This run uses the ASAP7 PDK with modified .lib files. The gates' delay, capacitance and power values were changed, so the results differ from those of the original ASAP7. The other PDK files (.lef, .gds, wire RC) are unchanged.

<file path="config.mk">
export PLATFORM = asap7
export DESIGN_NAME = mcpu_mem_responder_flat
export DESIGN_NICKNAME = d
export VERILOG_FILES = /design/src/rtl/mcpu_mem_responder_if.sv /design/src/rtl/mcpu_mem_responder.sv /design/src/flat_wrapper.sv
export SDC_FILE = /design/constraint.sdc
export NUM_CORES = 1
export LEC_CHECK = 0
export BUFFER_PORTS_ARGS = -buffer_cell BUFx3_ASAP7_75t_R
export CAP_MARGIN = 20
export CORE_MARGIN = 0.5
export CORE_UTILIZATION = 57
export CORNER = TC
export DETAILED_ROUTE_END_ITERATION = 16
export PLACE_DENSITY = 0.83
export SYNTH_ARGS = -nofsm -noshare
export SYNTH_HDL_FRONTEND = slang
export SYNTH_SLANG_ARGS = --single-unit
export TC_NLDM_LIB_FILES = /design/modified/asap7sc7p5t_AO_RVT_TT_nldm_211120.lib /design/modified/asap7sc7p5t_INVBUF_RVT_TT_nldm_220122.lib /design/modified/asap7sc7p5t_OA_RVT_TT_nldm_211120.lib /design/modified/asap7sc7p5t_SIMPLE_RVT_TT_nldm_211120.lib /design/modified/asap7sc7p5t_SEQ_RVT_TT_nldm_220123.lib
</file>
<file path="constraint.sdc">
# times in ps, capacitances in fF
create_clock -name clk -period 590 [get_ports clk]
set_input_delay 29.5 -clock clk [delete_from_list [all_inputs] [get_ports clk]]
set_output_delay 29.5 -clock clk [all_outputs]
set_load 1 [all_outputs]
</file>
<file path="src/rtl/mcpu_mem_responder_if.sv">
// mcpu_mem_responder_if
//   CPU-side bus between the multi-cycle controller and the memory responder.
//   master: controller (drives requests, receives completion)
//   slave : responder  (receives requests, drives completion)
//   Signals:
//     mem_read, mem_write  level request strobes, sampled only while the responder is idle
//     lwsh                 size code: 00 word, 01 byte, 10 half, 11 word
//     addr                 byte address
//     wdata                store data, right-justified for byte/half
//     rdata                formatted load data, valid while ready=1
//     ready                one-cycle completion pulse
//     busy                 responder is not idle
//     misalign_err         accompanies ready when the request was misaligned
interface mcpu_mem_responder_if;
  logic        mem_read;
  logic        mem_write;
  logic [1:0]  lwsh;
  logic [31:0] addr;
  logic [31:0] wdata;
  logic [31:0] rdata;
  logic        ready;
  logic        busy;
  logic        misalign_err;

  modport master (
    output mem_read, mem_write, lwsh, addr, wdata,
    input  rdata, ready, busy, misalign_err
  );

  modport slave (
    input  mem_read, mem_write, lwsh, addr, wdata,
    output rdata, ready, busy, misalign_err
  );
endinterface

</file>
<file path="src/rtl/mcpu_mem_responder.sv">
// mcpu_mem_responder
//   Memory-side responder for the multi-cycle CPU. Accepts a read/write
//   request from the controller, optionally inserts wait states, performs
//   byte/half lane selection with sign extension on loads and a
//   read-modify-write on sub-word stores, and returns a one-cycle ready pulse.
//   Ports:
//     clk, rst_n       clock (rising edge), asynchronous active-low reset
//     bus (slave)      controller request/completion bus
//     ram_en, ram_we   RAM access / write enables (decoded from state)
//     ram_addr         RAM word address
//     ram_wdata        RAM write data
//     ram_rdata        RAM read data, valid one cycle after a read access
//   Parameters:
//     DEPTH_LOG2       log2 of RAM depth in 32-bit words
//     WAIT_CYC         wait states (0..15) inserted after accept
module mcpu_mem_responder #(
  parameter int unsigned DEPTH_LOG2 = 10,
  parameter int unsigned WAIT_CYC   = 0
) (
  input  logic                  clk,
  input  logic                  rst_n,
  mcpu_mem_responder_if.slave   bus,
  output logic                  ram_en,
  output logic                  ram_we,
  output logic [DEPTH_LOG2-1:0] ram_addr,
  output logic [31:0]           ram_wdata,
  input  logic [31:0]           ram_rdata
);

  localparam logic [3:0] S_IDLE    = 4'd0;
  localparam logic [3:0] S_WAIT    = 4'd1;
  localparam logic [3:0] S_RD      = 4'd2;
  localparam logic [3:0] S_CAP     = 4'd3;
  localparam logic [3:0] S_WR      = 4'd4;
  localparam logic [3:0] S_RMW_RD  = 4'd5;
  localparam logic [3:0] S_RMW_CAP = 4'd6;
  localparam logic [3:0] S_RMW_WR  = 4'd7;
  localparam logic [3:0] S_DONE    = 4'd8;

  localparam logic [1:0] SZ_BYTE = 2'b01;
  localparam logic [1:0] SZ_HALF = 2'b10;

  // Counter is loaded with WAIT_CYC-1 so WAIT lasts exactly WAIT_CYC cycles.
  localparam int unsigned WAIT_LOAD = (WAIT_CYC > 0) ? WAIT_CYC - 1 : 0;

  logic [3:0]  state;
  logic [3:0]  wait_cnt;
  logic [31:0] addr_q;
  logic [31:0] wdata_q;
  logic [1:0]  size_q;
  logic        dir_q;      // 1 = write
  logic        mis_q;
  logic [31:0] res_q;      // formatted load result, published at DONE
  logic [31:0] merge_q;    // sub-word store merged into the read word

  logic        acc_mis;
  logic [7:0]  byte_sel;
  logic [15:0] half_sel;
  logic [31:0] load_fmt;
  logic [31:0] merged;
  logic        addr_hi_unused;

  // First RAM-access state for a request of the given direction and size.
  function automatic logic [3:0] access_state(input logic wr, input logic [1:0] sz);
    if (!wr)
      return S_RD;
    else if (sz == SZ_BYTE || sz == SZ_HALF)
      return S_RMW_RD;
    else
      return S_WR;
  endfunction

  always_comb begin
    unique case (bus.lwsh)
      SZ_BYTE: acc_mis = 1'b0;
      SZ_HALF: acc_mis = bus.addr[0];
      default: acc_mis = |bus.addr[1:0];
    endcase
  end

  always_comb begin
    byte_sel = ram_rdata[{addr_q[1:0], 3'b000} +: 8];
    half_sel = ram_rdata[{addr_q[1], 4'b0000} +: 16];
    unique case (size_q)
      SZ_BYTE: load_fmt = {{24{byte_sel[7]}}, byte_sel};
      SZ_HALF: load_fmt = {{16{half_sel[15]}}, half_sel};
      default: load_fmt = ram_rdata;
    endcase
  end

  always_comb begin
    merged = ram_rdata;
    if (size_q == SZ_BYTE)
      merged[{addr_q[1:0], 3'b000} +: 8] = wdata_q[7:0];
    else
      merged[{addr_q[1], 4'b0000} +: 16] = wdata_q[15:0];
  end

  always_ff @(posedge clk or negedge rst_n) begin
    if (!rst_n) begin
      state            <= S_IDLE;
      wait_cnt         <= '0;
      addr_q           <= '0;
      wdata_q          <= '0;
      size_q           <= '0;
      dir_q            <= 1'b0;
      mis_q            <= 1'b0;
      res_q            <= '0;
      merge_q          <= '0;
      bus.rdata        <= '0;
      bus.ready        <= 1'b0;
      bus.misalign_err <= 1'b0;
    end else begin
      bus.ready        <= 1'b0;
      bus.misalign_err <= 1'b0;
      unique case (state)
        S_IDLE: begin
          if (bus.mem_read || bus.mem_write) begin
            addr_q  <= bus.addr;
            wdata_q <= bus.wdata;
            size_q  <= bus.lwsh;
            dir_q   <= bus.mem_write;
            mis_q   <= acc_mis;
            res_q   <= '0;
            if (acc_mis) begin
              state <= S_DONE;
            end else if (WAIT_CYC > 0) begin
              state    <= S_WAIT;
              wait_cnt <= 4'(WAIT_LOAD);
            end else begin
              state <= access_state(bus.mem_write, bus.lwsh);
            end
          end
        end
        S_WAIT: begin
          if (wait_cnt == '0)
            state <= access_state(dir_q, size_q);
          else
            wait_cnt <= wait_cnt - 4'd1;
        end
        S_RD:      state <= S_CAP;
        S_CAP: begin
          res_q <= load_fmt;
          state <= S_DONE;
        end
        S_WR:      state <= S_DONE;
        S_RMW_RD:  state <= S_RMW_CAP;
        S_RMW_CAP: begin
          merge_q <= merged;
          state   <= S_RMW_WR;
        end
        S_RMW_WR:  state <= S_DONE;
        S_DONE: begin
          bus.ready        <= 1'b1;
          bus.rdata        <= res_q;
          bus.misalign_err <= mis_q;
          state            <= S_IDLE;
        end
        default:   state <= S_IDLE;
      endcase
    end
  end

  always_comb begin
    ram_en = (state == S_RD) || (state == S_WR) ||
             (state == S_RMW_RD) || (state == S_RMW_WR);
    ram_we = (state == S_WR) || (state == S_RMW_WR);
  end

  assign ram_addr       = addr_q[DEPTH_LOG2+1:2];
  assign ram_wdata      = (state == S_RMW_WR) ? merge_q : wdata_q;
  assign bus.busy       = (state != S_IDLE);
  assign addr_hi_unused = ^addr_q[31:DEPTH_LOG2+2];

endmodule

</file>
<file path="src/flat_wrapper.sv">
// flat-port wrapper written by rule: the top's interface ports become plain ports
module mcpu_mem_responder_flat 
#(
  parameter int unsigned DEPTH_LOG2 = 10,
  parameter int unsigned WAIT_CYC   = 0
)
  (clk, rst_n, ram_en, ram_we, ram_addr, ram_wdata, ram_rdata, bus_mem_read, bus_mem_write, bus_lwsh, bus_addr, bus_wdata, bus_rdata, bus_ready, bus_busy, bus_misalign_err);
  mcpu_mem_responder_if bus_i ();
  input  logic clk;
  input  logic rst_n;
  output logic ram_en;
  output logic ram_we;
  output logic [DEPTH_LOG2-1:0] ram_addr;
  output logic [31:0] ram_wdata;
  input  logic [31:0] ram_rdata;
  input wire logic [$bits(bus_i.mem_read)-1:0] bus_mem_read;
  input wire logic [$bits(bus_i.mem_write)-1:0] bus_mem_write;
  input wire logic [$bits(bus_i.lwsh)-1:0] bus_lwsh;
  input wire logic [$bits(bus_i.addr)-1:0] bus_addr;
  input wire logic [$bits(bus_i.wdata)-1:0] bus_wdata;
  output wire logic [$bits(bus_i.rdata)-1:0] bus_rdata;
  output wire logic [$bits(bus_i.ready)-1:0] bus_ready;
  output wire logic [$bits(bus_i.busy)-1:0] bus_busy;
  output wire logic [$bits(bus_i.misalign_err)-1:0] bus_misalign_err;
  assign bus_i.mem_read = bus_mem_read;
  assign bus_i.mem_write = bus_mem_write;
  assign bus_i.lwsh = bus_lwsh;
  assign bus_i.addr = bus_addr;
  assign bus_i.wdata = bus_wdata;
  assign bus_rdata = bus_i.rdata;
  assign bus_ready = bus_i.ready;
  assign bus_busy = bus_i.busy;
  assign bus_misalign_err = bus_i.misalign_err;
  mcpu_mem_responder #(.DEPTH_LOG2(DEPTH_LOG2), .WAIT_CYC(WAIT_CYC)) u_core (.clk(clk), .rst_n(rst_n), .bus(bus_i), .ram_en(ram_en), .ram_we(ram_we), .ram_addr(ram_addr), .ram_wdata(ram_wdata), .ram_rdata(ram_rdata));
endmodule
</file>
<file path="asap7_excerpts/config.mk">
# Some lines of asap7/config.mk
# A value set with ?= is a default, which the design's own settings replace.
export DONT_USE_CELLS          = *x1p*_ASAP7* *xp*_ASAP7*
export DONT_USE_CELLS          += SDF* ICG*
export PLACE_DENSITY ?= 0.60
export MIN_ROUTING_LAYER       ?= M2
export MIN_CLK_ROUTING_LAYER   ?= M4
export MAX_ROUTING_LAYER       ?= M7
</file>
<file path="asap7_excerpts/tech.lef">
# Some lines of asap7/lef/asap7_tech_1x_201209.lef
LAYER M1
  TYPE ROUTING ;
  DIRECTION VERTICAL ;
  PITCH 0.036 ;
  WIDTH 0.018 ;
END M1
LAYER M2
  TYPE ROUTING ;
  DIRECTION HORIZONTAL ;
  WIDTH 0.018 ;
  PITCH 0.045 0.036 ;
END M2
LAYER M3
  TYPE ROUTING ;
  DIRECTION VERTICAL ;
  PITCH 0.036 ;
  WIDTH 0.018 ;
END M3
LAYER M4
  TYPE ROUTING ;
  DIRECTION HORIZONTAL ;
  PITCH 0.048 ;
  WIDTH 0.024 ;
END M4
LAYER M5
  TYPE ROUTING ;
  DIRECTION VERTICAL ;
  PITCH 0.048 ;
  WIDTH 0.024 ;
END M5
LAYER M6
  TYPE ROUTING ;
  DIRECTION HORIZONTAL ;
  PITCH 0.064 ;
  WIDTH 0.032 ;
END M6
LAYER M7
  TYPE ROUTING ;
  DIRECTION VERTICAL ;
  PITCH 0.064 ;
  WIDTH 0.032 ;
  TYPE ROUTING ;
  DIRECTION VERTICAL ;
END M7
# Some lines of asap7/lef/asap7sc7p5t_28_R_1x_220121a.lef
SITE asap7sc7p5t
  CLASS CORE ;
  SIZE 0.054 BY 0.270 ;
END asap7sc7p5t
</file>
<file path="asap7_excerpts/setRC.tcl">
# Some lines of asap7/setRC.tcl
# kohm/um and fF/um, for estimates until the routed wires are extracted.
set_layer_rc -layer M2 -resistance 4.62311E-02 -capacitance 1.84542E-01
set_layer_rc -layer M3 -resistance 3.63251E-02 -capacitance 1.53955E-01
set_layer_rc -layer M4 -resistance 2.03083E-02 -capacitance 1.89434E-01
set_layer_rc -layer M5 -resistance 1.93005E-02 -capacitance 1.71593E-01
set_layer_rc -layer M6 -resistance 1.18619E-02 -capacitance 1.76146E-01
set_layer_rc -layer M7 -resistance 1.25311E-02 -capacitance 1.47030E-01
set_wire_rc -signal -resistance 3.23151E-02 -capacitance 1.73323E-01
set_wire_rc -clock -resistance 5.13971E-02 -capacitance 1.44549E-01
</file>
<file path="asap7_excerpts/modified/cells.lib">
/* Modified .lib (not the original ASAP7 values) */
/* Excerpt of the modified library that the flow read. Cells: for some kinds of gate, the type with
   the most total area after synthesis (run 1). Some cells of the worst setup path after synthesis
   (run 1) are included. Delay tables are given for some arcs of that path, cut to the rows and
   columns near its slews and loads. Of an arc's conditions, only those that set its delay on the
   path are kept. The other tables are samples, cut to their first index points. Units and nominal
   conditions, the same in each file, are given once. Everything else is left out. */
/* /design/modified/asap7sc7p5t_AO_RVT_TT_nldm_211120.lib (modified) */
library (asap7sc7p5t_AO_RVT_TT_nldm_211120) {
  delay_model : table_lookup;
  capacitive_load_unit (1,ff);
  leakage_power_unit : "1pW";
  time_unit : "1ps";
  voltage_unit : "1V";
  nom_voltage : 0.7;
  lu_table_template (delay_template_7x7_x1) {
    variable_1 : input_net_transition;
    variable_2 : total_output_net_capacitance;
  }
  cell (AO31x2_ASAP7_75t_R) {
    area : 0.23328;
    pin (Y) {
      direction : output;
      function : "(A1 * A2 * A3) + (B)";
      max_capacitance : 92.16;
      timing () {
        related_pin : "A3";
        timing_sense : positive_unate;
        timing_type : combinational;
        cell_rise (delay_template_7x7_x1) {
          index_1 ("20, 40, 80");
          index_2 ("5.76, 11.52");
          values ( \
            "32.6785, 43.9967", \
            "35.5469, 46.9181", \
            "39.9919, 51.4028" \
          );
        }
      }
    }
    pin (A1) {
      direction : input;
      capacitance : 1.06326;
    }
    pin (A2) {
      direction : input;
      capacitance : 0.989702;
    }
    pin (A3) {
      direction : input;
      capacitance : 0.979824;
    }
    pin (B) {
      direction : input;
      capacitance : 0.875304;
    }
  }
  cell (AOI21x1_ASAP7_75t_R) {
    area : 0.11664;
    leakage_power () {
      value : 153.62;
    }
    pin (Y) {
      direction : output;
      function : "(!A1 * !B) + (!A2 * !B)";
      max_capacitance : 23.04;
      timing () {
        related_pin : "B";
        timing_sense : negative_unate;
        timing_type : combinational;
        when : "(A1 * !A2)";
        cell_rise (delay_template_7x7_x1) {
          index_1 ("20, 40");
          index_2 ("0.36, 0.72");
          values ( \
            "12.554, 14.2854", \
            "16.1641, 18.4032" \
          );
        }
      }
    }
    pin (A1) {
      direction : input;
      capacitance : 1.06802;
    }
    pin (A2) {
      direction : input;
      capacitance : 0.924757;
    }
    pin (B) {
      direction : input;
      capacitance : 1.089;
    }
  }
}
/* /design/modified/asap7sc7p5t_INVBUF_RVT_TT_nldm_220122.lib (modified) */
library (asap7sc7p5t_INVBUF_RVT_TT_nldm_211120) {
  lu_table_template (delay_template_7x7_x1) {
    variable_1 : input_net_transition;
    variable_2 : total_output_net_capacitance;
  }
  cell (BUFx2_ASAP7_75t_R) {
    area : 0.0729;
    leakage_power () {
      value : 173.261;
    }
    pin (Y) {
      direction : output;
      function : "A";
      max_capacitance : 92.16;
    }
    pin (A) {
      direction : input;
      capacitance : 0.641135;
    }
  }
  cell (BUFx4f_ASAP7_75t_R) {
    area : 0.11664;
    pin (Y) {
      direction : output;
      function : "A";
      max_capacitance : 184.32;
      timing () {
        related_pin : "A";
        timing_sense : positive_unate;
        timing_type : combinational;
        cell_rise (delay_template_7x7_x1) {
          index_1 ("40, 80");
          index_2 ("2.88, 5.76, 11.52");
          values ( \
            "34.5206, 38.9262, 46.8419", \
            "43.6402, 48.1378, 56.0569" \
          );
        }
      }
    }
    pin (A) {
      direction : input;
      capacitance : 1.20503;
    }
  }
  cell (INVx1_ASAP7_75t_R) {
    area : 0.04374;
    leakage_power () {
      value : 55.2515;
    }
    pin (Y) {
      direction : output;
      function : "!A";
      max_capacitance : 46.08;
      timing () {
        related_pin : "A";
        timing_sense : negative_unate;
        timing_type : combinational;
        cell_rise (delay_template_7x7_x1) {
          index_1 ("80, 160");
          index_2 ("1.44, 2.88");
          values ( \
            "41.06, 56.5614", \
            "55.9249, 77.4691" \
          );
        }
      }
    }
    pin (A) {
      direction : input;
      capacitance : 0.793508;
    }
  }
}
/* /design/modified/asap7sc7p5t_OA_RVT_TT_nldm_211120.lib (modified) */
library (asap7sc7p5t_OA_RVT_TT_nldm_211120) {
  lu_table_template (delay_template_7x7_x1) {
    variable_1 : input_net_transition;
    variable_2 : total_output_net_capacitance;
  }
  power_lut_template (power_template_7x7_x1) {
    variable_1 : input_transition_time;
    variable_2 : total_output_net_capacitance;
  }
  cell (OA211x2_ASAP7_75t_R) {
    area : 0.11664;
    pin (Y) {
      direction : output;
      function : "(A1 * B * C) + (A2 * B * C)";
      max_capacitance : 92.16;
      timing () {
        related_pin : "B";
        timing_sense : positive_unate;
        timing_type : combinational;
        when : "(A1 * A2 * C)";
        cell_fall (delay_template_7x7_x1) {
          index_1 ("5, 10");
          index_2 ("1.44, 2.88");
          values ( \
            "55.0913, 61.3856", \
            "57.8316, 64.1786" \
          );
        }
      }
    }
    pin (A1) {
      direction : input;
      capacitance : 0.571068;
    }
    pin (A2) {
      direction : input;
      capacitance : 0.604782;
    }
    pin (B) {
      direction : input;
      capacitance : 0.46076;
    }
    pin (C) {
      direction : input;
      capacitance : 0.473211;
    }
  }
  cell (OA21x2_ASAP7_75t_R) {
    area : 0.10206;
    leakage_power () {
      value : 167.153;
    }
    pin (Y) {
      direction : output;
      function : "(A1 * B) + (A2 * B)";
      max_capacitance : 92.16;
      internal_power () {
        related_pin : "B";
        when : "(!A1 * A2)";
        rise_power (power_template_7x7_x1) {
          index_1 ("5, 10, 20");
          index_2 ("1.44, 2.88, 5.76");
          values ( \
            "0.235136, 0.246499, 0.258027", \
            "0.230123, 0.241143, 0.252966", \
            "0.224458, 0.22956, 0.242401" \
          );
        }
      }
    }
    pin (A1) {
      direction : input;
      capacitance : 0.64898;
    }
    pin (A2) {
      direction : input;
      capacitance : 0.684322;
    }
    pin (B) {
      direction : input;
      capacitance : 0.670005;
    }
  }
}
/* /design/modified/asap7sc7p5t_SIMPLE_RVT_TT_nldm_211120.lib (modified) */
library (asap7sc7p5t_SIMPLE_RVT_TT_nldm_211120) {
  lu_table_template (delay_template_7x7_x1) {
    variable_1 : input_net_transition;
    variable_2 : total_output_net_capacitance;
  }
  power_lut_template (power_template_7x7_x1) {
    variable_1 : input_transition_time;
    variable_2 : total_output_net_capacitance;
  }
  cell (AND2x2_ASAP7_75t_R) {
    area : 0.08748;
    leakage_power () {
      value : 139.301;
    }
    pin (Y) {
      direction : output;
      function : "(A * B)";
      max_capacitance : 92.16;
      timing () {
        related_pin : "A";
        timing_sense : positive_unate;
        timing_type : combinational;
        cell_rise (delay_template_7x7_x1) {
          index_1 ("5, 10");
          index_2 ("1.44, 2.88, 5.76");
          values ( \
            "16.2859, 19.289, 24.5067", \
            "17.3011, 20.2952, 25.5329" \
          );
        }
      }
    }
    pin (A) {
      direction : input;
      capacitance : 0.502659;
    }
    pin (B) {
      direction : input;
      capacitance : 0.547375;
    }
  }
  cell (NAND2x1_ASAP7_75t_R) {
    area : 0.08748;
    leakage_power () {
      value : 135.941;
    }
    pin (Y) {
      direction : output;
      function : "(!A) + (!B)";
      max_capacitance : 46.08;
      timing () {
        related_pin : "B";
        timing_sense : negative_unate;
        timing_type : combinational;
        cell_fall (delay_template_7x7_x1) {
          index_1 ("10, 20, 40, 80");
          index_2 ("0.72, 1.44");
          values ( \
            "6.67786, 8.42509", \
            "8.37696, 10.7492", \
            "10.581, 13.8573", \
            "13.1045, 17.5381" \
          );
        }
      }
      internal_power () {
        related_pin : "B";
        rise_power (power_template_7x7_x1) {
          index_1 ("5, 10, 20");
          index_2 ("0.72, 1.44");
          values ( \
            "0.168689, 0.175399", \
            "0.162052, 0.16731", \
            "0.155487, 0.159488" \
          );
        }
      }
    }
    pin (A) {
      direction : input;
      capacitance : 1.24763;
    }
    pin (B) {
      direction : input;
      capacitance : 1.24782;
    }
  }
  cell (NOR2x1_ASAP7_75t_R) {
    area : 0.08748;
    leakage_power () {
      value : 62.3677;
    }
    pin (Y) {
      direction : output;
      function : "(!A * !B)";
      max_capacitance : 46.08;
      timing () {
        related_pin : "A";
        timing_sense : negative_unate;
        timing_type : combinational;
        cell_rise (delay_template_7x7_x1) {
          index_1 ("5, 10");
          index_2 ("0.72, 1.44");
          values ( \
            "9.4011, 12.243", \
            "10.9242, 13.7885" \
          );
        }
      }
    }
    pin (A) {
      direction : input;
      capacitance : 1.26171;
    }
    pin (B) {
      direction : input;
      capacitance : 1.28165;
    }
  }
  cell (OR3x1_ASAP7_75t_R) {
    area : 0.08748;
    leakage_power () {
      value : 75.0777;
    }
    pin (Y) {
      direction : output;
      function : "(A) + (B) + (C)";
      max_capacitance : 46.08;
      timing () {
        related_pin : "A";
        timing_sense : positive_unate;
        timing_type : combinational;
        cell_rise (delay_template_7x7_x1) {
          index_1 ("5, 10, 20");
          index_2 ("0.72, 1.44");
          values ( \
            "12.6395, 15.5467", \
            "14.2314, 17.1332", \
            "16.9626, 19.8714" \
          );
        }
      }
    }
    pin (A) {
      direction : input;
      capacitance : 0.632915;
    }
    pin (B) {
      direction : input;
      capacitance : 0.591776;
    }
    pin (C) {
      direction : input;
      capacitance : 0.592082;
    }
  }
  cell (TIEHIx1_ASAP7_75t_R) {
    area : 0.04374;
    leakage_power () {
      value : 0.727771;
    }
    pin (H) {
      direction : output;
      function : "1";
    }
  }
  cell (XNOR2x2_ASAP7_75t_R) {
    area : 0.16038;
    leakage_power () {
      value : 198.691;
    }
    pin (Y) {
      direction : output;
      function : "(A * B) + (!A * !B)";
      max_capacitance : 92.16;
      timing () {
        related_pin : "A";
        timing_sense : positive_unate;
        timing_type : combinational;
        when : "B";
        cell_rise (delay_template_7x7_x1) {
          index_1 ("5, 10");
          index_2 ("1.44, 2.88");
          values ( \
            "23.4613, 27.4207", \
            "24.6983, 28.6572" \
          );
        }
      }
    }
    pin (A) {
      direction : input;
      capacitance : 1.29363;
    }
    pin (B) {
      direction : input;
      capacitance : 1.25066;
    }
  }
}
/* /design/modified/asap7sc7p5t_SEQ_RVT_TT_nldm_220123.lib (modified) */
library (asap7sc7p5t_SEQ_RVT_TT_nldm_220123) {
  lu_table_template (delay_template_7x7) {
    variable_1 : input_net_transition;
    variable_2 : total_output_net_capacitance;
  }
  power_lut_template (passive_power_template_7x1) {
    variable_1 : input_transition_time;
  }
  cell (DFFASRHQNx1_ASAP7_75t_R) {
    area : 0.37908;
    leakage_power () {
      value : 447.26;
    }
    pin (QN) {
      direction : output;
      function : "IQN";
      max_capacitance : 46.08;
      timing () {
        related_pin : "CLK";
        timing_sense : non_unate;
        timing_type : rising_edge;
        cell_fall (delay_template_7x7) {
          index_1 ("5, 10, 20");
          index_2 ("2.88, 5.76");
          values ( \
            "105.529, 126.613", \
            "108.244, 129.328", \
            "113.521, 134.608" \
          );
        }
      }
    }
    pin (CLK) {
      direction : input;
      capacitance : 0.560108;
      internal_power () {
        when : "(!D * !RESETN * !SETN * !QN)";
        rise_power (passive_power_template_7x1) {
          index_1 ("5, 10, 20");
          values ( \
            "0.208271, 0.206004, 0.202198" \
          );
        }
      }
    }
    pin (D) {
      direction : input;
      capacitance : 0.679632;
    }
    pin (RESETN) {
      direction : input;
      capacitance : 0.895146;
    }
    pin (SETN) {
      direction : input;
      capacitance : 1.30613;
    }
    ff (IQN,IQNN) {
      clear : "!SETN";
      clocked_on : "CLK";
      next_state : "!D";
      preset : "!RESETN";
    }
  }
}
</file>
# results with the modified .lib
# Use of the excerpt's cells after synthesis (run 1)
# synth_cells_by_type
lib_cell	n	area_um2
DFFASRHQNx1	154	58.378
OA21x2	85	8.675
NAND2x1	82	7.173
AOI21x1	61	7.115
NOR2x1	51	4.461
AND2x2	41	3.587
BUFx2	47	3.426
INVx1	73	3.193
OA211x2	22	2.566
XNOR2x2	6	0.962
AO31x2	2	0.467
OR3x1	5	0.437
BUFx4f	1	0.117
TIEHIx1	1	0.044
other types (21)	189	20.368
all cells	820	120.970

# Slew, load and delay along the worst setup path after synthesis (run 1)
# No wires, ideal clock.
# synth_path_start
path_kind	register to register
launch_clock_arrival_ps	0.0
# synth_path_arcs
lib_cell	arc	edges	in_slew_ps	output_load_fF	arc_delay_ps	out_arrival_ps
DFFASRHQNx1	CLK->QN	rise->fall	0.0	5.45	121.6	121.6
INVx1	A->Y	fall->rise	85.5	2.20	50.5	172.1
BUFx2	A->Y	rise->rise	58.8	6.02	53.5	225.6
AO31x2	A3->Y	rise->rise	40.4	8.68	41.4	266.9
BUFx4f	A->Y	rise->rise	42.0	7.33	41.5	308.5
NAND2x1	B->Y	rise->fall	27.1	0.45	8.2	316.6
OA211x2	B->Y	fall->fall	9.2	1.09	55.8	372.5
AOI21x1	B->Y	fall->rise	22.6	0.68	14.6	387.1
# synth_capture
t_arrival_ps	387.1
t_required_ps	546.8
path_slack_ps	159.8

# results with the modified .lib
==> metrics.yaml, run 1 <==
timing:
  timing.final.crit_share_pct: 97.6
  fmax_mhz: 1740
  relSlewSlack_pct: 38.3
  tightest_slew_ps: 197
  final.setup.tns_ps: 0
  slew_violations: 0
  setup_viol: 0
  setup_slack_ps: 14.3
  finalHoldViolCount: 0
  rsz0062_at_grt: "no"
  period_needed_ps: 576
  fin_skew_ps: 8.08
place:
  post-place-ws_ps: 116
  hpwl_um: 1820
  io_buffers: 160
  gp_congestion: 0.584
logic_synthesis:
  seq_area_frac_synth_pct: 48.3
  avgSynthCellArea_sq_um: 0.148
  synth_cell_types: 35
  yosysMostFrequentCell: "DFFASRHQNx1"
  syn_inst: 820
  synth_ff_type: "DFFASRHQNx1"
  synth_area_sq_um: 121
  synth-seq-cells: 154
  synthTopCellsByArea: "DFFASRHQNx1 (48%), OA21x2 (7.2%), NAND2x1 (5.9%)"
  async_flop_share_pct: 100
  synth_top_area_share_pct: 48.3
  yosys-top-cells-count: "DFFASRHQNx1 (154), OA21x2 (85), NAND2x1 (82)"
  synth_warnings: 1
  yosysTopAreaCell: "DFFASRHQNx1"
cts:
  cts-root-buf: "BUFx4"
  cts.htree.levels: 4
  clock-sinks: 154
  clkTransAtPathRegs_ps: 23
  cts_tree: "done"
  clk_latency_ps: 124
  clk_path_buf_depth: 2
  numCtsBuffers: 17
setup_path:
  critPathCaptureType: "output pin"
  critPathLaunchType: "register"
  arrival_ps: 546
  worstPathMaxFanout: 28
  rr_worst_depth: 8
  critPathRequiredTime_ps: 561
  crit_type: "register to output pin"
min_path:
  min_path_cells: 5
  holdCritPathClass: "input port to register"
cells_and_area:
  multi_input_area_sq_um: 53.6
  num-fill-cells: 852
  fin_nets: 1510
  drive_above_1_share_pct: 47.6
  antenna_cells: 0
  syn2layout_area_growth_pct: 39.7
  seq_area_sq_um: 58.4
global_routing:
  grt_max_degree: 92
  grtUsageTotal_pct: 14.8
  grt.overflow.total: 0
  grt_first_pass_wirelength_um: 4590
  first_global_vias: 9237
power_and_ir_drop:
  leakagePower_nw: 159
  peakVddDrop_mv: 4.19
  p_per_area_mw_per_mm2: 12600
run_status:
  status: "complete, no violations"
die:
  start_util_pct: 58.2
  io_pins: 181
  die_h_um: 15.6
  core_area_sq_um: 208
  die_area_sq_um: 242
  die_w_um: 15.6
  rows: 53
routing:
  drt_wl_total_um: 3140
  ant_nets: 0
  routedWlPerCell_um: 2.06
  drc: 0
  vias: 10598
  drt_iter0_markers: 329
  avgViaCountPerCell: 6.95
  first_pass_iters: 4
job:
  cap_violations: 0
[state kept, by name (all words and copies together) (netlist names)]
name,count
u_core.wait_cnt,4
u_core.bus.misalign_err,1
u_core.size_q,2
u_core.res_q,32
u_core.bus.ready,1
u_core.merge_q,32
u_core.mis_q,1
u_core.bus.rdata,32
u_core.wdata_q,32
u_core.dir_q,1
u_core.state,4
u_core.addr_q,12
[per-layer routing]
metal	share of wire, %	wire length (um)	global-route usage, %	up-vias
M2	30	926	34.7	5488
M5	4.1	129	4.31	2
M4	15	475	3.29	182
M6	0.064	2	0	0
M1	-	-	-	3807
M7	0	0	0	-
M3	51	1610	30.2	1119
[where the power goes]
part	total, mW	switching (mW)	internal [mW]
Clock	0.380	0.145	0.235
Sequential	0.546	0.144	0.401
Combinational	1.20	0.530	0.668
Total	2.12	0.819	1.30
[kinds of logic after synthesis]
kind of cell | synth area share (%)
xor+xnor | 0.928
other cells | 0.0362
simple gates | 14.3
flops | 48.3
buf+inv | 7.38
compound gates | 29.1
[worst max-delay path, cell delays in order, from the launching register on]
cell and delay [ps]:
DFFASRHQNx1 103, BUFx3 47, OR4x1 88, BUFx6f 69
OA21x2 66, BUFx3 28
[timing repair]
item                                   CTS  global route
endpoints found under the hold margin  207            55
setup endpoints to repair                2             2
setup buffers                            1             1
hold buffers                           246            57
[worst paths after layout]
check / end / start / slack, ps
max in group asynchronous: u_core.wdata_q[17] / rst_n / 460
min in group asynchronous: u_core.merge_q[16] / rst_n / 19
hold reg to reg: u_core.merge_q[1] / u_core.merge_q[1] / 85
setup reg to reg: u_core.wdata_q[14] / u_core.state[1] / 64
setup / recovery: ram_wdata[25] / u_core.state[2] / 14
hold / removal: u_core.res_q[10] / ram_rdata[26] / 5
[area by class of cell]
class | count | share of cell area (%)
Sequential cell | 154 | 34.5
Multi-Input combinational cell | 524 | 31.7
Timing Repair Buffer | 481 | 22.7
Tie cell | 154 | 3.99
Clock buffer | 23 | 2.84
Inverter | 76 | 2.03
Tap cell | 106 | 1.83
Clock inverter | 7 | 0.328
[layout by cell type, fill, tap and decap left out, types with 5 or more instances in the layout]
master	n
OAI22x1	9
OA211x2	22
INVx1	73
AND2x2	41
AO21x1	75
BUFx6f	5
BUFx10	16
AO221x1	16
XNOR2x2	6
OR3x1	5
AOI21x1	61
DFFASRHQNx1	154
NOR2x1	51
BUFx3	172
AO32x1	17
AO22x1	8
AND3x1	7
NAND2x1	82
OA21x2	85
TIEHIx1	154
OAI21x1	24
BUFx2	304
[per-stage QoR]
| step | instance area (sq um) | power [mW] | hold slack [ps] | util [%] | cells |
|---|---|---|---|---|---|
| floorplan | 128 | 1.32 | -3.73 | - | 973 |
| finish | 169 | 2.12 | 4.97 | 81.3 | 1525 |
| detailed placement | 141 | 1.54 | 51.8 | 68.0 | 1190 |
| global route | 169 | 2.18 | -0.113 | 81.3 | 1525 |
| CTS | 165 | 2.08 | -42.0 | 79.3 | 1467 |
| global placement | 141 | 1.53 | 51.5 | 68.0 | 1190 |
Power figures use the tool's default switching activity.
==> inputs of run 2 (changes only) <==
Settings changed: CORE_UTILIZATION 57 to 58, CTS_BUF_LIST from default to BUFx4_ASAP7_75t_R, PLACE_DENSITY 0.83 to 0.84.
# results with the modified .lib
==> run 2 against run 1 <==
Net effect:
- fmax rose by 3.8%
- total power shrank 8.4%
- worst hold slack worse by 0.46 ps
- register-to-register slack improved by 4 ps
- wire length down 1.9%
- sequential power about the same
- design area is 2.2% lower
- flip-flop and latch count did not move
- clock power decreased by 43%
- via count shrank 2.8%
- largest cell class unchanged
==> metrics.yaml, run 2 (synthesized netlist as in run 1, its figures left out) <==
run_status:
  status: "complete, no violations"
power_and_ir_drop:
  combPwrFrac_pct: 60.7
  p_switching_mw: 0.802
  sw_frac_of_total_pct: 41.2
  clock_power_share_pct: 11.2
  peakVddDrop_mv: 4.13
  power_frac_seq_pct: 28.1
  p_per_area_mw_per_mm2: 11800
  leakagePower_nw: 151
  p_int_mw: 1.14
timing:
  final.setup.tns_ps: 0
  slew_violations: 0
  relSlewSlack_pct: 15.5
  finalHoldViolCount: 0
  rsz0062_at_grt: "no"
  setup_viol: 0
  fmax_mhz: 1800
  fin_skew_ps: 8.39
  tightest_slew_ps: 270
  period_needed_ps: 554
  timing.final.crit_share_pct: 94.0
cells_and_area:
  postLayoutCellArea_sq_um: 165
  antenna_cells: 0
  syn2layout_area_growth_pct: 36.7
  fin_nets: 1493
  final_common_cell: "BUFx2"
  drive_above_1_share_pct: 47.0
  final_cell_mix: "BUFx2 (284), BUFx3 (171), DFFASRHQNx1 (154), TIEHIx1 (154), OA21x2 (85)"
routing:
  avgViaCountPerCell: 6.83
  vias: 10301
  drt_iter0_markers: 248
  drc: 0
  ant_nets: 0
  routedWlPerCell_um: 2.04
  first_pass_iters: 4
  drt_wl_total_um: 3080
global_routing:
  grt.overflow.total: 0
  grt_first_pass_wirelength_um: 4660
  grtUsageTotal_pct: 15.2
  grt_max_degree: 80
  first_global_vias: 9240
die:
  rows: 53
  io_pins: 181
  die_w_um: 15.4
  die_h_um: 15.4
  core_area_sq_um: 206
  start_util_pct: 58.9
  die_area_sq_um: 238
cts:
  clkTransAtPathRegs_ps: 39
  cts.htree.levels: 4
  numCtsBuffers: 17
  clk_path_buf_depth: 2
  clock-sinks: 154
  cts_tree: "done"
  clk_latency_ps: 111
  cts-root-buf: "BUFx4"
setup_path:
  worstPathMaxFanout: 24
  critPathCaptureType: "output pin"
  r2r_end: "u_core.res_q[20]"
  crit_type: "register to output pin"
  ff2ff_setup_slack_ps: 68
  arrival_ps: 525
  critPathLaunchType: "register"
  critPathRequiredTime_ps: 561
  rr_worst_depth: 6
  rr_startpoint: "u_core.state[2]"
min_path:
  min_path_cells: 6
  min_from: "ram_rdata[29]"
  min_to: "u_core.res_q[29]"
  holdCritPathClass: "input port to register"
place:
  hpwl_um: 1860
  io_buffers: 160
  gp_congestion: 0.592
  dpl_cell_area_sq_um: 142
job:
  cap_violations: 0
==> run 2: routing by layer <==
metal	GRT usage [%]	routed length [um]
M2	35.5	943
M3	30.9	1590
M4	3.67	425
M5	4.71	117
M6	0	0
M7	0	0
==> run 2: how the worst max path moves through the flow <==
stage / end / cells after the start / from
finish: ram_wdata[10] / 4 / u_core.state[0]
global route: ram_wdata[6] / 4 / u_core.state[0]
CTS: ram_wdata[4] / 4 / u_core.state[0]
detailed placement: u_core.res_q[30] / 5 / u_core.state[2]
global placement: u_core.res_q[27] / 5 / u_core.state[2]
floorplan: u_core.merge_q[0] / 7 / u_core.addr_q[0]
==> run 2: stage by stage <==
stage | hold slack [ps] | power (mW) | worst slack [ps] | util, % | instances
floorplan | -3.73 | 1.32 | 160 | - | 973
global placement | 24.7 | 1.54 | 111 | 69.0 | 1194
finish | 4.51 | 1.95 | 35.5 | 80.4 | 1509
detailed placement | 25.1 | 1.55 | 107 | 69.0 | 1194
global route | 0.160 | 2.00 | 19.2 | 80.4 | 1509
CTS | -10.3 | 1.91 | 46.3 | 79.1 | 1471
==> run 2: final cells by class <==
| class | instances | area (sq um) |
|---|---|---|
| fill | 859 | 40.2 |
| clock inverter | 13 | 0.948 |
| sequential | 154 | 58.4 |
| tap | 106 | 3.09 |
| inverter | 76 | 3.43 |
| multi-input combinational | 524 | 53.6 |
| clock buffer | 18 | 1.84 |
| tie | 154 | 6.74 |
| timing repair buffer | 464 | 37.3 |
==> run 2: critical path, stage by stage (launching register included) <==
cell	delay (ps)
DFFASRHQNx1	169
OR4x2	111
BUFx6f	64
AOI21x1	19
BUFx3	30
==> run 2: repair_timing <==
item / CTS / global route
hold buffers: 246 / 38
endpoints found under the setup margin: 1 / 0
gates resized for setup: 1 / 0
setup buffers: 0 / 0
endpoints found under the hold margin: 242 / 48
==> run 2: power groups by stage <==
stage	clock, mW	sequential [mW]	combinational (mW)
floorplan	0	0.525	0.791
global route	0.227	0.554	1.22
CTS	0.217	0.543	1.15
global placement	0	0.548	0.992
finish	0.218	0.547	1.18
detailed placement	0	0.551	1.00
==> inputs of run 3 (changes only) <==
Settings changed: CORE_MARGIN 0.5 to 2.5, CTS_CLUSTER_SIZE from default to 40.
# results with the modified .lib
==> run 3 against run 2 <==
Net effect:
- total power up 0.56%
- cell count unchanged
- clock-buffer cell count up 2
- register-to-register slack worse by 8 ps
- wire length up 8.9%
- die area up 59%
- critical path type unchanged
- first-iteration DRC count up 53%
- flip-flop and latch count unchanged
- clock skew up 0.72 ps
==> metrics.yaml, run 3 (synthesized netlist as in run 1, its figures left out) <==
die:
  die_w_um: 19.4
  die_area_sq_um: 378
  io_pins: 181
  rows: 52
  die_h_um: 19.4
  core_area_sq_um: 202
  start_util_pct: 60.0
power_and_ir_drop:
  power_frac_seq_pct: 27.9
  leakagePower_nw: 152
  clock_power_share_pct: 11.6
  peakVddDrop_mv: 4.53
  p_switching_mw: 0.805
  p_int_mw: 1.15
  sw_frac_of_total_pct: 41.1
  combPwrFrac_pct: 60.5
  p_per_area_mw_per_mm2: 11800
global_routing:
  grt_max_degree: 77
  first_global_vias: 9165
  grt.overflow.total: 0
  grt_first_pass_wirelength_um: 4970
  grtUsageTotal_pct: 10.2
cells_and_area:
  final_cell_mix: "BUFx2 (287), BUFx3 (170), DFFASRHQNx1 (154), TIEHIx1 (154), OA21x2 (85)"
  syn2layout_area_growth_pct: 37.0
  instances_no_fill: 1509
  fin_nets: 1494
  final_common_cell: "BUFx2"
  antenna_cells: 0
  drive_above_1_share_pct: 46.9
place:
  dpl.cell_count: 1189
  io_buffers: 160
  hpwl_um: 2160
  gp_congestion: 0.590
setup_path:
  worst-path-stages: 5
  arrival_ps: 530
  critPathLaunchType: "register"
  rr_startpoint: "u_core.state[0]"
  crit_type: "register to output pin"
  worstPathMaxFanout: 18
  rr_worst_depth: 6
  r2r_end: "u_core.wdata_q[8]"
  crit_path_top_delay_cell: "DFFASRHQNx1"
  slowest_delay_ps: 167
  path_buf_inv: 2
  critPathRequiredTime_ps: 561
  crit_family: "flip-flops"
  ff2ff_setup_slack_ps: 60
  crit_chain: "OR4x1, BUFx6f, NAND2x1, OA21x2, BUFx3"
  critPathCaptureType: "output pin"
routing:
  drc: 0
  drt_wl_total_um: 3350
  avgViaCountPerCell: 6.96
  first_pass_iters: 4
  drt_iter0_markers: 379
  routedWlPerCell_um: 2.22
  ant_nets: 0
  vias: 10497
cts:
  hold_buffers: 245
  cts_tree: "done"
  clk_latency_ps: 111
  cts-root-buf: "BUFx4"
  clk_path_buf_depth: 2
  cts.htree.levels: 4
  numCtsBuffers: 17
  cts_setup_buffers: 0
  clkTransAtPathRegs_ps: 38
  clock-sinks: 154
min_path:
  min_path_cells: 6
  holdCritPathClass: "input port to register"
  min_to: "u_core.res_q[30]"
  min_from: "ram_rdata[30]"
timing:
  setup_viol: 0
  final.setup.tns_ps: 0
  fin_skew_ps: 9.11
  period_needed_ps: 560
  finalHoldViolCount: 0
  tightest_slew_ps: 194
  timing.final.crit_share_pct: 94.8
  rsz0062_at_grt: "no"
  holdWs_ps: 8.07
  fmax_mhz: 1790
  relSlewSlack_pct: 39.3
  slew_violations: 0
job:
  cap_violations: 0
run_status:
  status: "complete, no violations"
run 3: how the worst max path moves through the flow:
stage                                    to  slack [ps]        startpoint
after floorplan           u_core.merge_q[0]         160  u_core.addr_q[0]
after global placement     u_core.res_q[30]         116  u_core.addr_q[0]
after detailed placement   u_core.res_q[30]         115  u_core.addr_q[0]
after CTS                     ram_wdata[25]          38   u_core.state[0]
after global routing          ram_wdata[24]          14   u_core.state[0]
final                         ram_wdata[24]          30   u_core.state[0]
run 3: area by class of cell:
cell class,count,area (sq um)
clock buffers,20,2.04
clock inverters,12,0.919
fillers,842,35.9
inverters,76,3.43
multi-input cells,524,53.6
flip-flops and latches,154,58.4
well taps,104,3.03
tie cells,154,6.74
repair buffers,465,37.6
run 3: worst register-to-register path: stages (launching register included):
cell,delay (ps)
DFFASRHQNx1,168
AND4x2,60
INVx2,29
NOR2x2,56
BUFx24,70
AO21x1,98
BUFx2,26
run 3: metal layers:
metal	vias up	global-route usage, %	wire length [um]
M1	3777	-	-
M2	5495	21.2	974
M3	1086	20.3	1620
M4	134	4.82	576
M5	3	3.34	180
M6	2	0	0
M7	-	0	0
run 3: power by group through the flow:
stage | clock, mW | combinational (mW) | sequential [mW]
4_1_cts | 0.226 | 1.16 | 0.542
3_3_place_gp | 0 | 1.00 | 0.548
5_1_grt | 0.235 | 1.23 | 0.554
3_5_place_dp | 0 | 1.01 | 0.550
6_report | 0.226 | 1.18 | 0.546
2_1_floorplan | 0 | 0.791 | 0.525
run 3: stage by stage:
step	instance area [sq um]	util (%)	setup slack, ps	total power [mW]
2_1_floorplan	128	-	160	1.32
3_3_place_gp	142	70.3	116	1.55
3_5_place_dp	142	70.3	115	1.56
4_1_cts	163	80.6	38.5	1.93
5_1_grt	166	82.2	14.2	2.02
6_report	166	82.2	30.5	1.96
